--- src/rtl/branch_target_predictor_pkg.sv ---
// Shared constants and types for the branch target predictor.
// Opcode encodings match the RV32I control-flow instructions.
// The update-kind enum names the one table write made per resolve.
package branch_target_predictor_pkg;

  localparam logic [6:0] OPC_BRANCH = 7'b1100011;
  localparam logic [6:0] OPC_JAL    = 7'b1101111;
  localparam logic [6:0] OPC_JALR   = 7'b1100111;

  // Table write selected for the resolving instruction
  typedef enum logic [2:0] {
    UPD_NONE,       // nothing written
    UPD_TRAIN,      // branch hit: step counter, refresh target when taken
    UPD_ALLOC_BR,   // branch miss, taken: allocate weakly taken
    UPD_ALLOC_JAL,  // JAL: allocate or overwrite strongly taken
    UPD_INVAL       // JALR hit: drop the entry
  } upd_e;

endpackage

--- src/rtl/branch_target_predictor_if.sv ---
// Fetch-lookup / execute-resolve bus between the pipeline and the predictor.
// Lookup outputs and the mispredict flag are combinational; no back-pressure.
// The pipeline drives through the master modport, the predictor uses slave.
interface branch_target_predictor_if #(
  parameter int PC_W  = 12,
  parameter int CNT_W = 32
);
  import branch_target_predictor_pkg::*;

  logic             f_valid;
  logic [PC_W-1:0]  f_pc;
  logic             pred_taken;
  logic [PC_W-1:0]  pred_target;

  logic             e_valid;
  logic             e_is_branch;
  logic             e_is_jal;
  logic             e_is_jalr;
  logic [PC_W-1:0]  e_pc;
  logic             e_taken;
  logic [PC_W-1:0]  e_target;
  logic             e_pred_taken;
  logic [PC_W-1:0]  e_pred_target;
  logic             e_mispredict;
  logic [PC_W-1:0]  e_redirect_pc;

  logic [CNT_W-1:0] branch_count;
  logic [CNT_W-1:0] mispred_count;

  modport master (
    output f_valid, f_pc,
    output e_valid, e_is_branch, e_is_jal, e_is_jalr, e_pc, e_taken, e_target,
    output e_pred_taken, e_pred_target,
    input  pred_taken, pred_target, e_mispredict, e_redirect_pc,
    input  branch_count, mispred_count
  );

  modport slave (
    input  f_valid, f_pc,
    input  e_valid, e_is_branch, e_is_jal, e_is_jalr, e_pc, e_taken, e_target,
    input  e_pred_taken, e_pred_target,
    output pred_taken, pred_target, e_mispredict, e_redirect_pc,
    output branch_count, mispred_count
  );

endinterface

--- src/rtl/branch_target_predictor_sat_counter.sv ---
// Saturating up/down counter next-value function (no state).
// Latency: combinational. Backpressure: none.
// Holds at 0 on decrement and at all-ones on increment.
module sat_counter
  import branch_target_predictor_pkg::*;
#(
  parameter int W = 2
) (
  input  logic [W-1:0] cur,
  input  logic         inc,
  input  logic         dec,
  output logic [W-1:0] nxt
);

  // Step once in the requested direction unless already at the rail
  always_comb begin
    nxt = cur;
    if (inc && !dec && (cur != {W{1'b1}})) begin
      nxt = cur + W'(1);
    end else if (dec && !inc && (cur != '0)) begin
      nxt = cur - W'(1);
    end
  end

endmodule

--- src/rtl/branch_target_predictor.sv ---
// Direct-mapped BTB with per-entry direction counters plus perf counters.
// Latency: lookup and mispredict are combinational; training lands on the next edge.
// Backpressure: none, accepts a lookup and a resolve every cycle.
module branch_target_predictor
  import branch_target_predictor_pkg::*;
#(
  parameter int PC_W    = 12,
  parameter int ENTRIES = 16,
  parameter int CTR_W   = 2,
  parameter int CNT_W   = 32
) (
  input  logic clock,
  input  logic reset,
  branch_target_predictor_if.slave bus
);

  localparam int IDX_W = $clog2(ENTRIES);
  localparam int TAG_W = PC_W - IDX_W - 2;
  localparam logic [CTR_W-1:0] CTR_WEAK_T   = CTR_W'(1) << (CTR_W - 1);
  localparam logic [CTR_W-1:0] CTR_STRONG_T = {CTR_W{1'b1}};

  // Flop arrays: the fetch lookup reads asynchronously
  logic             valid_q  [ENTRIES];
  logic [TAG_W-1:0] tag_q    [ENTRIES];
  logic [PC_W-1:0]  target_q [ENTRIES];
  logic [CTR_W-1:0] ctr_q    [ENTRIES];

  logic [CNT_W-1:0] branch_cnt_q;
  logic [CNT_W-1:0] mispred_cnt_q;

  logic [IDX_W-1:0] f_idx, e_idx;
  logic [TAG_W-1:0] f_tag, e_tag;
  logic             f_hit, e_hit;
  logic             resolve;
  logic [PC_W-1:0]  act_next;
  logic             mispredict;
  logic [CTR_W-1:0] ctr_nxt;
  upd_e             upd;

  assign f_idx = bus.f_pc[IDX_W+1:2];
  assign f_tag = bus.f_pc[PC_W-1:IDX_W+2];
  assign e_idx = bus.e_pc[IDX_W+1:2];
  assign e_tag = bus.e_pc[PC_W-1:IDX_W+2];

  // Fetch lookup: old table contents, so a same-cycle update is not seen yet
  always_comb begin
    f_hit           = bus.f_valid && valid_q[f_idx] && (tag_q[f_idx] == f_tag);
    bus.pred_taken  = f_hit && ctr_q[f_idx][CTR_W-1];
    bus.pred_target = bus.pred_taken ? target_q[f_idx] : bus.f_pc + PC_W'(4);
  end

  // Resolve: compare the carried prediction against the real next PC
  always_comb begin
    resolve  = reset && bus.e_valid && (bus.e_is_branch || bus.e_is_jal || bus.e_is_jalr);
    e_hit    = valid_q[e_idx] && (tag_q[e_idx] == e_tag);
    act_next = bus.e_taken ? bus.e_target : bus.e_pc + PC_W'(4);
    mispredict = 1'b0;
    if (resolve) begin
      mispredict = (bus.e_taken != bus.e_pred_taken) || (bus.e_pred_target != act_next);
    end
    bus.e_mispredict  = mispredict;
    bus.e_redirect_pc = resolve ? act_next : bus.e_pc + PC_W'(4);
  end

  // Pick the single table write for this resolve; JAL wins over JALR over branch
  always_comb begin
    upd = UPD_NONE;
    if (resolve) begin
      if (bus.e_is_jal) begin
        upd = UPD_ALLOC_JAL;
      end else if (bus.e_is_jalr) begin
        upd = e_hit ? UPD_INVAL : UPD_NONE;
      end else if (e_hit) begin
        upd = UPD_TRAIN;
      end else if (bus.e_taken) begin
        upd = UPD_ALLOC_BR;
      end
    end
  end

  sat_counter #(.W(CTR_W)) u_sat_counter (
    .cur (ctr_q[e_idx]),
    .inc (bus.e_taken),
    .dec (!bus.e_taken),
    .nxt (ctr_nxt)
  );

  // Train the tables and count; reset drops any update in the same cycle
  always_ff @(posedge clock) begin
    if (!reset) begin
      for (int i = 0; i < ENTRIES; i++) begin
        valid_q[i] <= 1'b0;
        ctr_q[i]   <= '0;
      end
      branch_cnt_q  <= '0;
      mispred_cnt_q <= '0;
    end else begin
      if (resolve) begin
        branch_cnt_q <= branch_cnt_q + CNT_W'(1);
      end
      if (mispredict) begin
        mispred_cnt_q <= mispred_cnt_q + CNT_W'(1);
      end
      case (upd)
        UPD_TRAIN: begin
          ctr_q[e_idx] <= ctr_nxt;
          if (bus.e_taken) target_q[e_idx] <= bus.e_target;
        end
        UPD_ALLOC_BR: begin
          valid_q[e_idx]  <= 1'b1;
          tag_q[e_idx]    <= e_tag;
          target_q[e_idx] <= bus.e_target;
          ctr_q[e_idx]    <= CTR_WEAK_T;
        end
        UPD_ALLOC_JAL: begin
          valid_q[e_idx]  <= 1'b1;
          tag_q[e_idx]    <= e_tag;
          target_q[e_idx] <= bus.e_target;
          ctr_q[e_idx]    <= CTR_STRONG_T;
        end
        UPD_INVAL: valid_q[e_idx] <= 1'b0;
        default: ;
      endcase
    end
  end

  assign bus.branch_count  = branch_cnt_q;
  assign bus.mispred_count = mispred_cnt_q;

endmodule

--- src/flat_wrapper.sv ---
// flat-port wrapper written by rule: the top's interface ports become plain ports
module branch_target_predictor_flat import branch_target_predictor_pkg::*;
#(
  parameter int PC_W    = 12,
  parameter int ENTRIES = 16,
  parameter int CTR_W   = 2,
  parameter int CNT_W   = 32
)
  (clock, reset, bus_f_valid, bus_f_pc, bus_e_valid, bus_e_is_branch, bus_e_is_jal, bus_e_is_jalr, bus_e_pc, bus_e_taken, bus_e_target, bus_e_pred_taken, bus_e_pred_target, bus_pred_taken, bus_pred_target, bus_e_mispredict, bus_e_redirect_pc, bus_branch_count, bus_mispred_count);
  branch_target_predictor_if #(.PC_W(PC_W), .CNT_W(CNT_W)) bus_i ();
  input  logic clock;
  input  logic reset;
  input wire logic [$bits(bus_i.f_valid)-1:0] bus_f_valid;
  input wire logic [$bits(bus_i.f_pc)-1:0] bus_f_pc;
  input wire logic [$bits(bus_i.e_valid)-1:0] bus_e_valid;
  input wire logic [$bits(bus_i.e_is_branch)-1:0] bus_e_is_branch;
  input wire logic [$bits(bus_i.e_is_jal)-1:0] bus_e_is_jal;
  input wire logic [$bits(bus_i.e_is_jalr)-1:0] bus_e_is_jalr;
  input wire logic [$bits(bus_i.e_pc)-1:0] bus_e_pc;
  input wire logic [$bits(bus_i.e_taken)-1:0] bus_e_taken;
  input wire logic [$bits(bus_i.e_target)-1:0] bus_e_target;
  input wire logic [$bits(bus_i.e_pred_taken)-1:0] bus_e_pred_taken;
  input wire logic [$bits(bus_i.e_pred_target)-1:0] bus_e_pred_target;
  output wire logic [$bits(bus_i.pred_taken)-1:0] bus_pred_taken;
  output wire logic [$bits(bus_i.pred_target)-1:0] bus_pred_target;
  output wire logic [$bits(bus_i.e_mispredict)-1:0] bus_e_mispredict;
  output wire logic [$bits(bus_i.e_redirect_pc)-1:0] bus_e_redirect_pc;
  output wire logic [$bits(bus_i.branch_count)-1:0] bus_branch_count;
  output wire logic [$bits(bus_i.mispred_count)-1:0] bus_mispred_count;
  assign bus_i.f_valid = bus_f_valid;
  assign bus_i.f_pc = bus_f_pc;
  assign bus_i.e_valid = bus_e_valid;
  assign bus_i.e_is_branch = bus_e_is_branch;
  assign bus_i.e_is_jal = bus_e_is_jal;
  assign bus_i.e_is_jalr = bus_e_is_jalr;
  assign bus_i.e_pc = bus_e_pc;
  assign bus_i.e_taken = bus_e_taken;
  assign bus_i.e_target = bus_e_target;
  assign bus_i.e_pred_taken = bus_e_pred_taken;
  assign bus_i.e_pred_target = bus_e_pred_target;
  assign bus_pred_taken = bus_i.pred_taken;
  assign bus_pred_target = bus_i.pred_target;
  assign bus_e_mispredict = bus_i.e_mispredict;
  assign bus_e_redirect_pc = bus_i.e_redirect_pc;
  assign bus_branch_count = bus_i.branch_count;
  assign bus_mispred_count = bus_i.mispred_count;
  branch_target_predictor #(.PC_W(PC_W), .ENTRIES(ENTRIES), .CTR_W(CTR_W), .CNT_W(CNT_W)) u_core (.clock(clock), .reset(reset), .bus(bus_i));
endmodule
--- config.mk ---
export PLATFORM = ihp-sg13g2
export DESIGN_NAME = branch_target_predictor_flat
export DESIGN_NICKNAME = d
export VERILOG_FILES = /design/src/rtl/branch_target_predictor_pkg.sv /design/src/rtl/branch_target_predictor_if.sv /design/src/rtl/branch_target_predictor_sat_counter.sv /design/src/rtl/branch_target_predictor.sv /design/src/flat_wrapper.sv
export SDC_FILE = /design/constraint.sdc
export NUM_CORES = 1
export LEC_CHECK = 0
export BUFFER_PORTS_ARGS = -buffer_cell sg13g2_buf_2
export CAP_MARGIN = 20
export CORE_MARGIN = 25
export CORE_UTILIZATION = 55
export DETAILED_ROUTE_END_ITERATION = 10
export GPL_ROUTABILITY_DRIVEN = 0
export GPL_TIMING_DRIVEN = 0
export HOLD_SLACK_MARGIN = 0.02
export PLACE_DENSITY = 0.81
export SLEW_MARGIN = 10
export SYNTH_ARGS = -nofsm -noshare
export SYNTH_HDL_FRONTEND = slang
export SYNTH_SLANG_ARGS = --single-unit
--- constraint.sdc ---
create_clock -name clock -period 3.1 [get_ports clock]
set_clock_uncertainty 0.1 [all_clocks]
set_input_delay 0.62 -clock clock [delete_from_list [all_inputs] [get_ports clock]]
set_output_delay 0.62 -clock clock [all_outputs]
set_load 0.01 [all_outputs]
==> metrics.md, run 1 <==
| Metric | Value |
|---|---|
| Post-route clock period utilization | 106% |
| Area share of and/or/nand/nor cells after synthesis | 10.0% |
| Critical path cell sequence | buf_8 -> buf_8 -> buf_8 -> inv_2 -> mux2_1 -> xnor2_1 -> nand3b_1 -> a221oi_1 -> nand4_1 -> buf_4 -> buf_8 -> buf_16 -> a221oi_1 -> buf_2 |
| Hold Vio Cnt, Final | 0 |
| Launching element of the worst setup path | bus_f_pc[2] |
| Ys Warns | 1 |
| Relative area change from synthesis to final layout | 23.8% |
| Most common cell after layout, fill and taps aside | mux2_1 |
| Final worst slack | -182 ps |
| Violations in the final reports | negative setup slack |
| Worst voltage drop across the vdd grid | 5.91 mV |
| Min Hold Slack | 215 ps |
| Slew @ Worst Pin | 474 ps |
| Result of the run | finished, violations left |
| Number of levels the H-tree was split into | 3 |
| Post-synthesis share of cell area spent on xor and xnor gates | 2.88% |
| Total routing resource utilization after global routing | 11.8% |
| Skew-Pair Late Insertion Delay | 350 ps |
| Final design utilization | 68.9% |
| Reg2Reg Setup Slack | 770 ps |
| Setup total negative slack | -736 ps |
| TritonCTS clock tree | done |
| Synthesized-area fraction occupied by ao, oa, aoi and oai cells | 1.62% |
| Iteration-0 DRC Markers | 1294 |
| Classification of the worst-slack hold path | reg -> reg |
| Clk Tree Root Cell | buf_8 |
| Starting Density | 55.7% |
| Post-synthesis cell type with the largest combined area | dfrbpq_1 |
| TritonCTS sink count | 400 |
| Post-DP HPWL | 71.2 mm |
| Worst max-slew margin expressed relative to the limit | 81.1% |
| Maximum achievable frequency | 305 MHz |
| Dominant combinational cell family by area after synthesis | multiplexers |
| Unrepaired setup endpoints after global routing | yes |
| Overall die height | 317 µm |
| Diodes inserted | 0 |
| Post-layout total power | 13.8 mW |
| Max-fanout violation count | 0 |
| Buffer and inverter count on the worst path | 8 |
| Total gr overflow | 0 |
| First-pass DRT Iterations | 4 |
| Area fraction of the dominant cell type after synthesis | 49.9% |
| Post-route ant nets | 0 |
| Setup crit end kind | output port |
| CP Launch Type | input pin |
| Number of tap instances | 0 |
| Top cells by area, synth | dfrbpq_1, mux2_1, mux4_1, xnor2_1, buf_1 |
| Via count | 16.3k |
| Sequential-to-total area share from yosys stat | 49.9% |
| Post-Place Setup Slack | -1300 ps |
| Startpoint of the worst hold path | u_core.target_q[6][2]$_DFFE_PP_ |
| CP max-delay cell | a221oi_1 |
| Cell occurring most often along the worst timing path | buf_8 |
| Mux cell area share after synthesis | 30.4% |
| Global-route wire length before repair | 135 mm |
| Detailed-route wire length per cell | 37.0 µm |
| Number of unique standard cell types used by synthesis | 35 |
| Standard-cell rows | 70 |
| Data arrival at the endpoint of the critical path | 2560 ps |
| Power Dens Cells | 283 nW/µm² |
| Synth Cell Area | 39300 µm² |
| Nets@finish | 2580 |
| Post-Syn Area per Cell | 22.5 µm² |
| Die area | 101000 µm² |
| Maximum cell stage delay along the critical path | 280 ps |
| Vias in the first global route | 16.5k |
| Synthesized flop and latch total | 400 |
| Total Wirelength | 93.6 mm |
| Reg-to-reg critical path startpoint | u_core.bus.mispred_count[0]$_SDFFE_PN0P_ |
| Placeable core area | 70500 µm² |
| IO buf count | 116 |
| Antenna violations before repair | 0 |
| Minimum period implied by the final worst setup slack | 3280 ps |
| Number of cells produced by synthesis | 1748 |
| Number of fillers in the final layout | 2992 |
| Cts bufs inserted | 59 |
| Maximum root-to-sink buffer count | 3 |
| Slew Viols, Final | 0 |
| IO Pins | 147 |
| Static Leak | 1740 nW |
| Kind of critical path | in -> out |
| Cell family contributing the most delay on the critical path | buffers and inverters |
| Fraction of layout cells with a size suffix above 1 | 13.9% |
| Clk pin slew, worst setup/hold paths | 30 ps |
| Crit-path max FO | 8 |
| Reported max-cap violation count | 0 |
| Top library cells by usage in the layout, fill and taps aside | mux2_1, dfrbpq_1, tiehi, buf_1, buf_2 |
| Final setup violation count | 10 |
| DRC Markers | 0 |
| Largest net degree at the start of global routing | 9 |
| Required time at the worst-slack endpoint | 2380 ps |
| Via-per-instance ratio | 6.46 |
| Horizontal extent of the die | 317 µm |
[state kept, by name (all words and copies together), names as in the netlist]
signal                    cells
u_core.bus.mispred_count     32
u_core.tag_q                 96
u_core.valid_q               16
u_core.bus.branch_count      32
u_core.ctr_q                 32
u_core.target_q             192
[final cells by class]
| class | instances | area (µm²) | area share [%] |
|---|---|---|---|
| clock buffers | 65 | 2750 | 5.66 |
| repair buffers | 316 | 3220 | 6.63 |
| inverters | 34 | 191 | 0.392 |
| multi-input cells | 1119 | 17700 | 36.5 |
| plain buffers | 193 | 2200 | 4.52 |
| tie cells | 400 | 2900 | 5.97 |
| flip-flops and latches | 400 | 19600 | 40.3 |
[cells by family after synthesis]
family | after synthesis
compound gates | 65
xor+xnor | 78
buf+inv | 228
flops | 400
mux | 533
other cells | 1
simple gates | 443
[path summary, 6_finish.rpt]
path,to,cells after the start
worst max register to register,u_core.bus.mispred_count[30]$_SDFFE_PN0P_,13
worst min-delay path,u_core.target_q[6][2]$_DFFE_PP_,1
worst min register to register,u_core.target_q[6][2]$_DFFE_PP_,1
worst max-delay path,bus_pred_target[6],14
[cells in the mapped netlist]
cell	instances
mux2_1	419
dfrbpq_1	400
mux4_1	114
buf_1	108
nor2_1	107
nand2_1	80
and2_1	69
xnor2_1	56
buf_2	53
nand3_1	46
inv_1	33
a21oi_1	32
buf_4	26
nand4_1	26
nor3_1	24
xor2_1	22
nor2b_1	20
and4_1	19
o21ai_1	17
or2_1	15
nand3b_1	10
a22oi_1	9
nand2b_1	9
nor4_1	9
buf_8	7
a21o_1	4
and3_1	3
a221oi_1	2
nor3_2	2
nor4_2	2
a21oi_2	1
inv_2	1
or3_1	1
or4_1	1
tiehi	1
[through the flow]
stage | std cells | area [µm²]
after floorplan | 2147 | 42200
after global placement | 2263 | 43200
after detailed placement | 2386 | 44100
after CTS | 2509 | 48100
after global routing | 2527 | 48600
final | 2527 | 48600
[layer usage]
layer / global-route usage [%] / routed length (µm) / vias up
Metal2: 29.1 / 47200 / 7765
Metal4: 1.22 / 6380 / 27
Metal5: 0 / 147 / -
Metal3: 18.0 / 39900 / 724
Metal1: - / - / 7806
[timing repair]
action / 4_1_cts / 5_1_grt
pin swaps: 21 / 20
hold buffers: 0 / 0
gates resized for setup: 132 / 50
setup buffers: 60 / 25
setup endpoints to repair: 309 / 55
[power by group]
part,internal (mW),switching (mW),total (mW)
Combinational,0.802,0.605,1.41
Sequential,7.74,0.241,7.98
Clock,2.82,1.56,4.38
Note: power is estimated with default switching activity, not from simulation.
==> run 2: changes to the inputs <==
- SKIP_LAST_GASP: not set -> 1
==> run 2 against run 1 <==
- the run still ends with negative setup slack unresolved
- routed wire length is essentially flat
- worst hold slack lost 0.81 ps
- die area is the same
- total power is essentially flat
- critical path depth grew 1
- sequential power is essentially flat
- fmax shrank 0.96%
- final area is essentially flat
- utilization is essentially flat
- non-clock buffer count is the same
- sequential share of layout area is essentially flat
- highest routed layer unchanged
==> metrics.md, run 2 (same netlist as run 1, synthesis figures left out) <==
| Metric | Value |
|---|---|
| Starting Density | 55.7% |
| Via-per-instance ratio | 6.44 |
| Via count | 16.3k |
| Placeable core area | 70500 µm² |
| Iteration-0 DRC Markers | 1292 |
| Kind of critical path | in -> out |
| DR WL Metal4 | 6.03 mm |
| IO Pins | 147 |
| Depth of the critical timing path with buffers and inverters included | 15 |
| Diodes inserted | 0 |
| Final design utilization | 68.9% |
| Worst R2R Path Depth | 13 |
| Standard-cell rows | 70 |
| Post-route ant nets | 0 |
| Horizontal extent of the die | 317 µm |
| CP max-delay cell | a221oi_1 |
| Total Wirelength | 93.6 mm |
| Skew-Pair Late Insertion Delay | 350 ps |
| Detailed-routed wire length on Metal3 | 39.9 mm |
| Reg2Reg Setup Slack | 770 ps |
| Filler-free cell count of the finished design | 2527 |
| Static Leak | 1740 nW |
| Classification of the worst-slack hold path | reg -> reg |
| Number of tap instances | 0 |
| Setup crit end kind | output port |
| Maximum cell stage delay along the critical path | 310 ps |
| Total routing resource utilization after global routing | 11.8% |
| End of the worst register-to-register path | u_core.bus.mispred_count[30]$_SDFFE_PN0P_ |
| TritonCTS sink count | 400 |
| Slew @ Worst Pin | 476 ps |
| Maximum achievable frequency | 302 MHz |
| Largest net degree at the start of global routing | 9 |
| Die area | 101000 µm² |
| Number of buffers inserted by hold repair at cts | 0 |
| Final setup violation count | 10 |
| Post-route clock period utilization | 107% |
| Required time at the worst-slack endpoint | 2380 ps |
| Global-route wire length before repair | 135 mm |
| Minimum period implied by the final worst setup slack | 3310 ps |
| Most common cell after layout, fill and taps aside | mux2_1 |
| Buffer and inverter count on the worst path | 8 |
| Reg-to-reg critical path startpoint | u_core.bus.mispred_count[0]$_SDFFE_PN0P_ |
| Unrepaired setup endpoints after global routing | yes |
| Clk Tree Root Cell | buf_8 |
| Cts bufs inserted | 59 |
| Slew Viols, Final | 0 |
| Registers with the most flip-flops | u_core.target_q x192, u_core.tag_q x96 |
| Relative area change from synthesis to final layout | 23.7% |
| Cell occurring most often along the worst timing path | buf_16 |
| Metal2 Routed Length | 47.6 mm |
| CP Launch Type | input pin |
| Nets@finish | 2580 |
| Maximum root-to-sink buffer count | 3 |
| Worst max-slew margin expressed relative to the limit | 81.0% |
| Final worst slack | -214 ps |
| Power Dens Cells | 283 nW/µm² |
| Critical path cell sequence | buf_16 -> buf_16 -> buf_16 -> buf_16 -> nor2b_2 -> a22oi_1 -> a22oi_1 -> nand4_1 -> a221oi_1 -> nand4_1 -> buf_4 -> buf_8 -> buf_16 -> a221oi_1 -> buf_2 |
| Max-fanout violation count | 0 |
| Min Hold Slack | 215 ps |
| Clk pin slew, worst setup/hold paths | 30 ps |
| DRC Markers | 0 |
| Violations in the final reports | negative setup slack |
| Launching element of the worst setup path | bus_f_pc[3] |
| Worst voltage drop across the vdd grid | 5.91 mV |
| Cell family contributing the most delay on the critical path | buffers and inverters |
| Crit-path max FO | 6 |
| Number of flip-flops under the largest register name | 192 |
| Cell count after placement | 2386 |
| Number of levels the H-tree was split into | 3 |
| TritonCTS clock tree | done |
| Overall die height | 317 µm |
| IO buf count | 116 |
| Total gr overflow | 0 |
| Post-layout total power | 13.8 mW |
| Hold Vio Cnt, Final | 0 |
| Reported max-cap violation count | 0 |
| Post-DP HPWL | 71.2 mm |
| Antenna violations before repair | 0 |
| Fraction of layout cells with a size suffix above 1 | 13.5% |
| Result of the run | finished, violations left |
| Vias in the first global route | 16.5k |
| Register with the most flip-flops | u_core.target_q |
| Top library cells by usage in the layout, fill and taps aside | mux2_1, dfrbpq_1, tiehi, buf_1, buf_2 |
| Data arrival at the endpoint of the critical path | 2590 ps |
| Detailed-route wire length per cell | 37.0 µm |
| Capture point of the worst path | bus_pred_target[6] |
| First-pass DRT Iterations | 5 |
run 2: layout make-up:
class,instances,area [µm²]
Multi-Input combinational cell,1119,17700
Clock buffer,65,2750
Tie cell,400,2900
Fill cell,2992,21900
Sequential cell,400,19600
Timing Repair Buffer,316,3210
Inverter,34,191
Buffer,193,2200
run 2: worst min path at each step:
| stage | start | to | slack [ps] | cells past startpoint |
|---|---|---|---|---|
| 2_1_floorplan | u_core.target_q[13][0]$_DFFE_PP_ | u_core.target_q[13][0]$_DFFE_PP_ | 200 | 1 |
| 3_3_place_gp | u_core.target_q[13][2]$_DFFE_PP_ | u_core.target_q[13][2]$_DFFE_PP_ | 210 | 1 |
| 3_5_place_dp | u_core.target_q[12][3]$_DFFE_PP_ | u_core.target_q[12][3]$_DFFE_PP_ | 210 | 1 |
| 4_1_cts | u_core.target_q[14][7]$_DFFE_PP_ | u_core.target_q[14][7]$_DFFE_PP_ | 220 | 1 |
| 5_1_grt | u_core.target_q[5][8]$_DFFE_PP_ | u_core.target_q[5][8]$_DFFE_PP_ | 220 | 1 |
| 6_report | u_core.target_q[13][5]$_DFFE_PP_ | u_core.target_q[13][5]$_DFFE_PP_ | 210 | 1 |
run 2: metal layers:
layer / global-route usage [%] / vias up / share of wire, %
Metal3: 18.0 / 707 / 43
Metal5: 0 / - / 0.13
Metal4: 1.22 / 26 / 6.4
Metal2: 29.1 / 7750 / 51
Metal1: - / 7801 / -
run 2: power by group:
group          internal, mW  switching [mW]
logic                 0.800           0.606
clock network          2.82            1.56
registers              7.74           0.240
run 2: repair_timing:
item | in CTS | in global routing
setup buffers | 60 | 25
gates resized for setup | 132 | 41
pin swaps | 21 | 20
endpoints found under the setup margin | 309 | 55
run 2: per-stage QoR:
stage | cell area [µm²] | setup slack (ps) | TNS (ps)
2_1_floorplan | 42200 | 245 | 0
3_3_place_gp | 43200 | -450 | -4230
3_5_place_dp | 44100 | -1300 | -225620
4_1_cts | 48100 | -78.7 | -135
5_1_grt | 48600 | -253 | -2090
6_report | 48600 | -214 | -742
run 2: worst register-to-register path, stage delays in order, from the launching register on:
cell	delay [ps]
dfrbpq_1	180
buf_2	100
nand3_1	150
nor4_2	190
and4_1	260
and3_1	140
buf_2	90
and4_1	170
buf_4	130
buf_8	90
buf_1	160
nand3_1	120
nor3_1	150
mux2_1	200
==> run 3: changes to the inputs <==
- CORE_ASPECT_RATIO: not set -> 1.4
==> run 3 against run 2 <==
- the flow still finishes with violations (negative setup slack)
- final area rose by 0.59%
- die area rose by 0.38%
- clock-buffer cell count did not move
- final cell count fell by 0.71%
- routed wire length rose by 1.2%
==> metrics.md, run 3 (same netlist as run 1, synthesis figures left out) <==
| Metric | Value |
|---|---|
| Top library cells by usage in the layout, fill and taps aside | mux2_1, dfrbpq_1, tiehi, buf_1, buf_2 |
| TritonCTS sink count | 400 |
| Post-route ant nets | 0 |
| Critical path cell sequence | buf_16 -> buf_16 -> buf_16 -> buf_8 -> buf_1 -> mux4_1 -> mux2_1 -> o21ai_1 -> xnor2_1 -> nand4_1 -> buf_2 -> buf_8 -> mux2_1 -> a221oi_1 -> buf_2 |
| Number of flip-flops under the largest register name | 192 |
| CP Launch Type | input pin |
| Largest net degree at the start of global routing | 9 |
| Result of the run | finished, violations left |
| IO Pins | 147 |
| Diodes inserted | 0 |
| Final setup violation count | 13 |
| Total gr overflow | 0 |
| Crit-path max FO | 4 |
| Starting Density | 55.6% |
| Unrepaired setup endpoints after global routing | yes |
| Max-fanout violation count | 0 |
| Post-route clock period utilization | 107% |
| Minimum period implied by the final worst setup slack | 3300 ps |
| Kind of critical path | in -> out |
| Global-route wire length before repair | 136 mm |
| Cts bufs inserted | 59 |
| CP max-delay cell | mux4_1 |
| Via count | 16.3k |
| Register with the most flip-flops | u_core.target_q |
| Overall die height | 366 µm |
| Number of tap instances | 0 |
| Clk Tree Root Cell | buf_16 |
| Cell occurring most often along the worst timing path | buf_16 |
| Relative area change from synthesis to final layout | 24.5% |
| Hold Vio Cnt, Final | 0 |
| Data arrival at the endpoint of the critical path | 2580 ps |
| Registers with the most flip-flops | u_core.target_q x192, u_core.tag_q x96 |
| Worst max-slew margin expressed relative to the limit | 83.9% |
| Most common cell after layout, fill and taps aside | mux2_1 |
| TritonCTS clock tree | done |
| Horizontal extent of the die | 276 µm |
| Worst voltage drop across the vdd grid | 8.25 mV |
| Fraction of layout cells with a size suffix above 1 | 14.1% |
| Slew @ Worst Pin | 404 ps |
| Setup crit end kind | output port |
| Classification of the worst-slack hold path | reg -> reg |
| Clk pin slew, worst setup/hold paths | 20 ps |
| Maximum root-to-sink buffer count | 3 |
| Maximum achievable frequency | 303 MHz |
| Antenna violations before repair | 0 |
| Required time at the worst-slack endpoint | 2380 ps |
| Maximum cell stage delay along the critical path | 250 ps |
| Post-layout total power | 14.0 mW |
| Standard-cell rows | 83 |
| Detailed-route wire length per cell | 37.7 µm |
| Total routing resource utilization after global routing | 12.0% |
| Vias in the first global route | 16.6k |
| DRC Markers | 0 |
| Slew Viols, Final | 0 |
| Cell count after placement | 2386 |
| Power Dens Cells | 287 nW/µm² |
| Total Wirelength | 94.7 mm |
| Number of levels the H-tree was split into | 3 |
| Number of buffers inserted by hold repair at cts | 0 |
| IO buf count | 116 |
| Iteration-0 DRC Markers | 1110 |
| Reported max-cap violation count | 0 |
| Die area | 101000 µm² |
| Placeable core area | 70600 µm² |
| Violations in the final reports | negative setup slack |
| First-pass DRT Iterations | 5 |
| Post-DP HPWL | 71.9 mm |
| Static Leak | 1750 nW |
| Via-per-instance ratio | 6.51 |
| Final worst slack | -202 ps |
| Filler-free cell count of the finished design | 2509 |
| Skew-Pair Late Insertion Delay | 290 ps |
| Nets@finish | 2562 |
==> run 3: cell types whose count changed in the layout (fill, tap and decap cells not counted), moves of 2 or more <==
cell	delta
buf_16	+14
inv_1	-2
nor2_1	+2
buf_4	-4
buf_2	+9
inv_4	+2
buf_8	-7
nor2_2	-2
buf_1	-30
==> run 3: layout make-up <==
| type | count | area, µm² |
|---|---|---|
| fill | 2974 | 21800 |
| sequential | 400 | 19600 |
| multi-input combinational | 1119 | 17700 |
| timing repair buffer | 298 | 3280 |
| clock buffer | 65 | 2950 |
| tie | 400 | 2900 |
| buffer | 193 | 2210 |
| inverter | 34 | 201 |
==> run 3: where the power goes <==
part / total (mW) / internal [mW] / switching [mW]
sequential: 7.99 / 7.75 / 0.242
clock: 4.63 / 3.04 / 1.59
combinational: 1.40 / 0.800 / 0.599
==> run 3: worst max-delay path, delay by kind of cell <==
kind	cells	cell delay, ps
xor+xnor	1	140
mux	3	490
compound gates	2	360
simple gates	1	210
buf+inv	8	750
==> run 3: path summary, 6_finish.rpt <==
check / start / to / slack, ps / cells past startpoint
worst max-delay path: bus_f_pc[3] / bus_pred_target[6] / -200 / 15
worst min-delay path: u_core.target_q[3][1]$_DFFE_PP_ / u_core.target_q[3][1]$_DFFE_PP_ / 220 / 1
worst max register to register: u_core.tag_q[12][4]$_DFFE_PP_ / u_core.tag_q[14][2]$_DFFE_PP_ / 750 / 12
worst min register to register: u_core.target_q[3][1]$_DFFE_PP_ / u_core.target_q[3][1]$_DFFE_PP_ / 220 / 1
==> run 3: through the flow <==
stage | instance area (µm²) | hold WS, ps | utilization (%) | setup slack, ps | setup TNS [ps]
3_5_place_dp | 44100 | 209 | 62.4 | -1290 | -257130
6_report | 48900 | 215 | 69.2 | -202 | -1630
5_1_grt | 48900 | 228 | 69.2 | -394 | -3820
3_3_place_gp | 43200 | 208 | 61.2 | -487 | -5540
2_1_floorplan | 42200 | 199 | - | 245 | 0
4_1_cts | 48400 | 218 | 68.5 | -204 | -1520
==> run 3: layer usage <==
| layer | vias to the layer above | routed length, µm | part of all wire (%) | global-route usage (%) |
|---|---|---|---|---|
| Metal4 | 26 | 6750 | 7.1 | 1.13 |
| Metal1 | 7779 | - | - | - |
| Metal3 | 794 | 38500 | 41 | 17.5 |
| Metal5 | - | 215 | 0.23 | 0 |
| Metal2 | 7737 | 49300 | 52 | 30.9 |
==> run 3: timing repair <==
item | 4_1_cts | 5_1_grt
pin swaps | 25 | 20
gates resized for setup | 151 | 48
endpoints found under the hold margin | 0 | 0
endpoints found under the setup margin | 342 | 63
setup buffers | 42 | 22
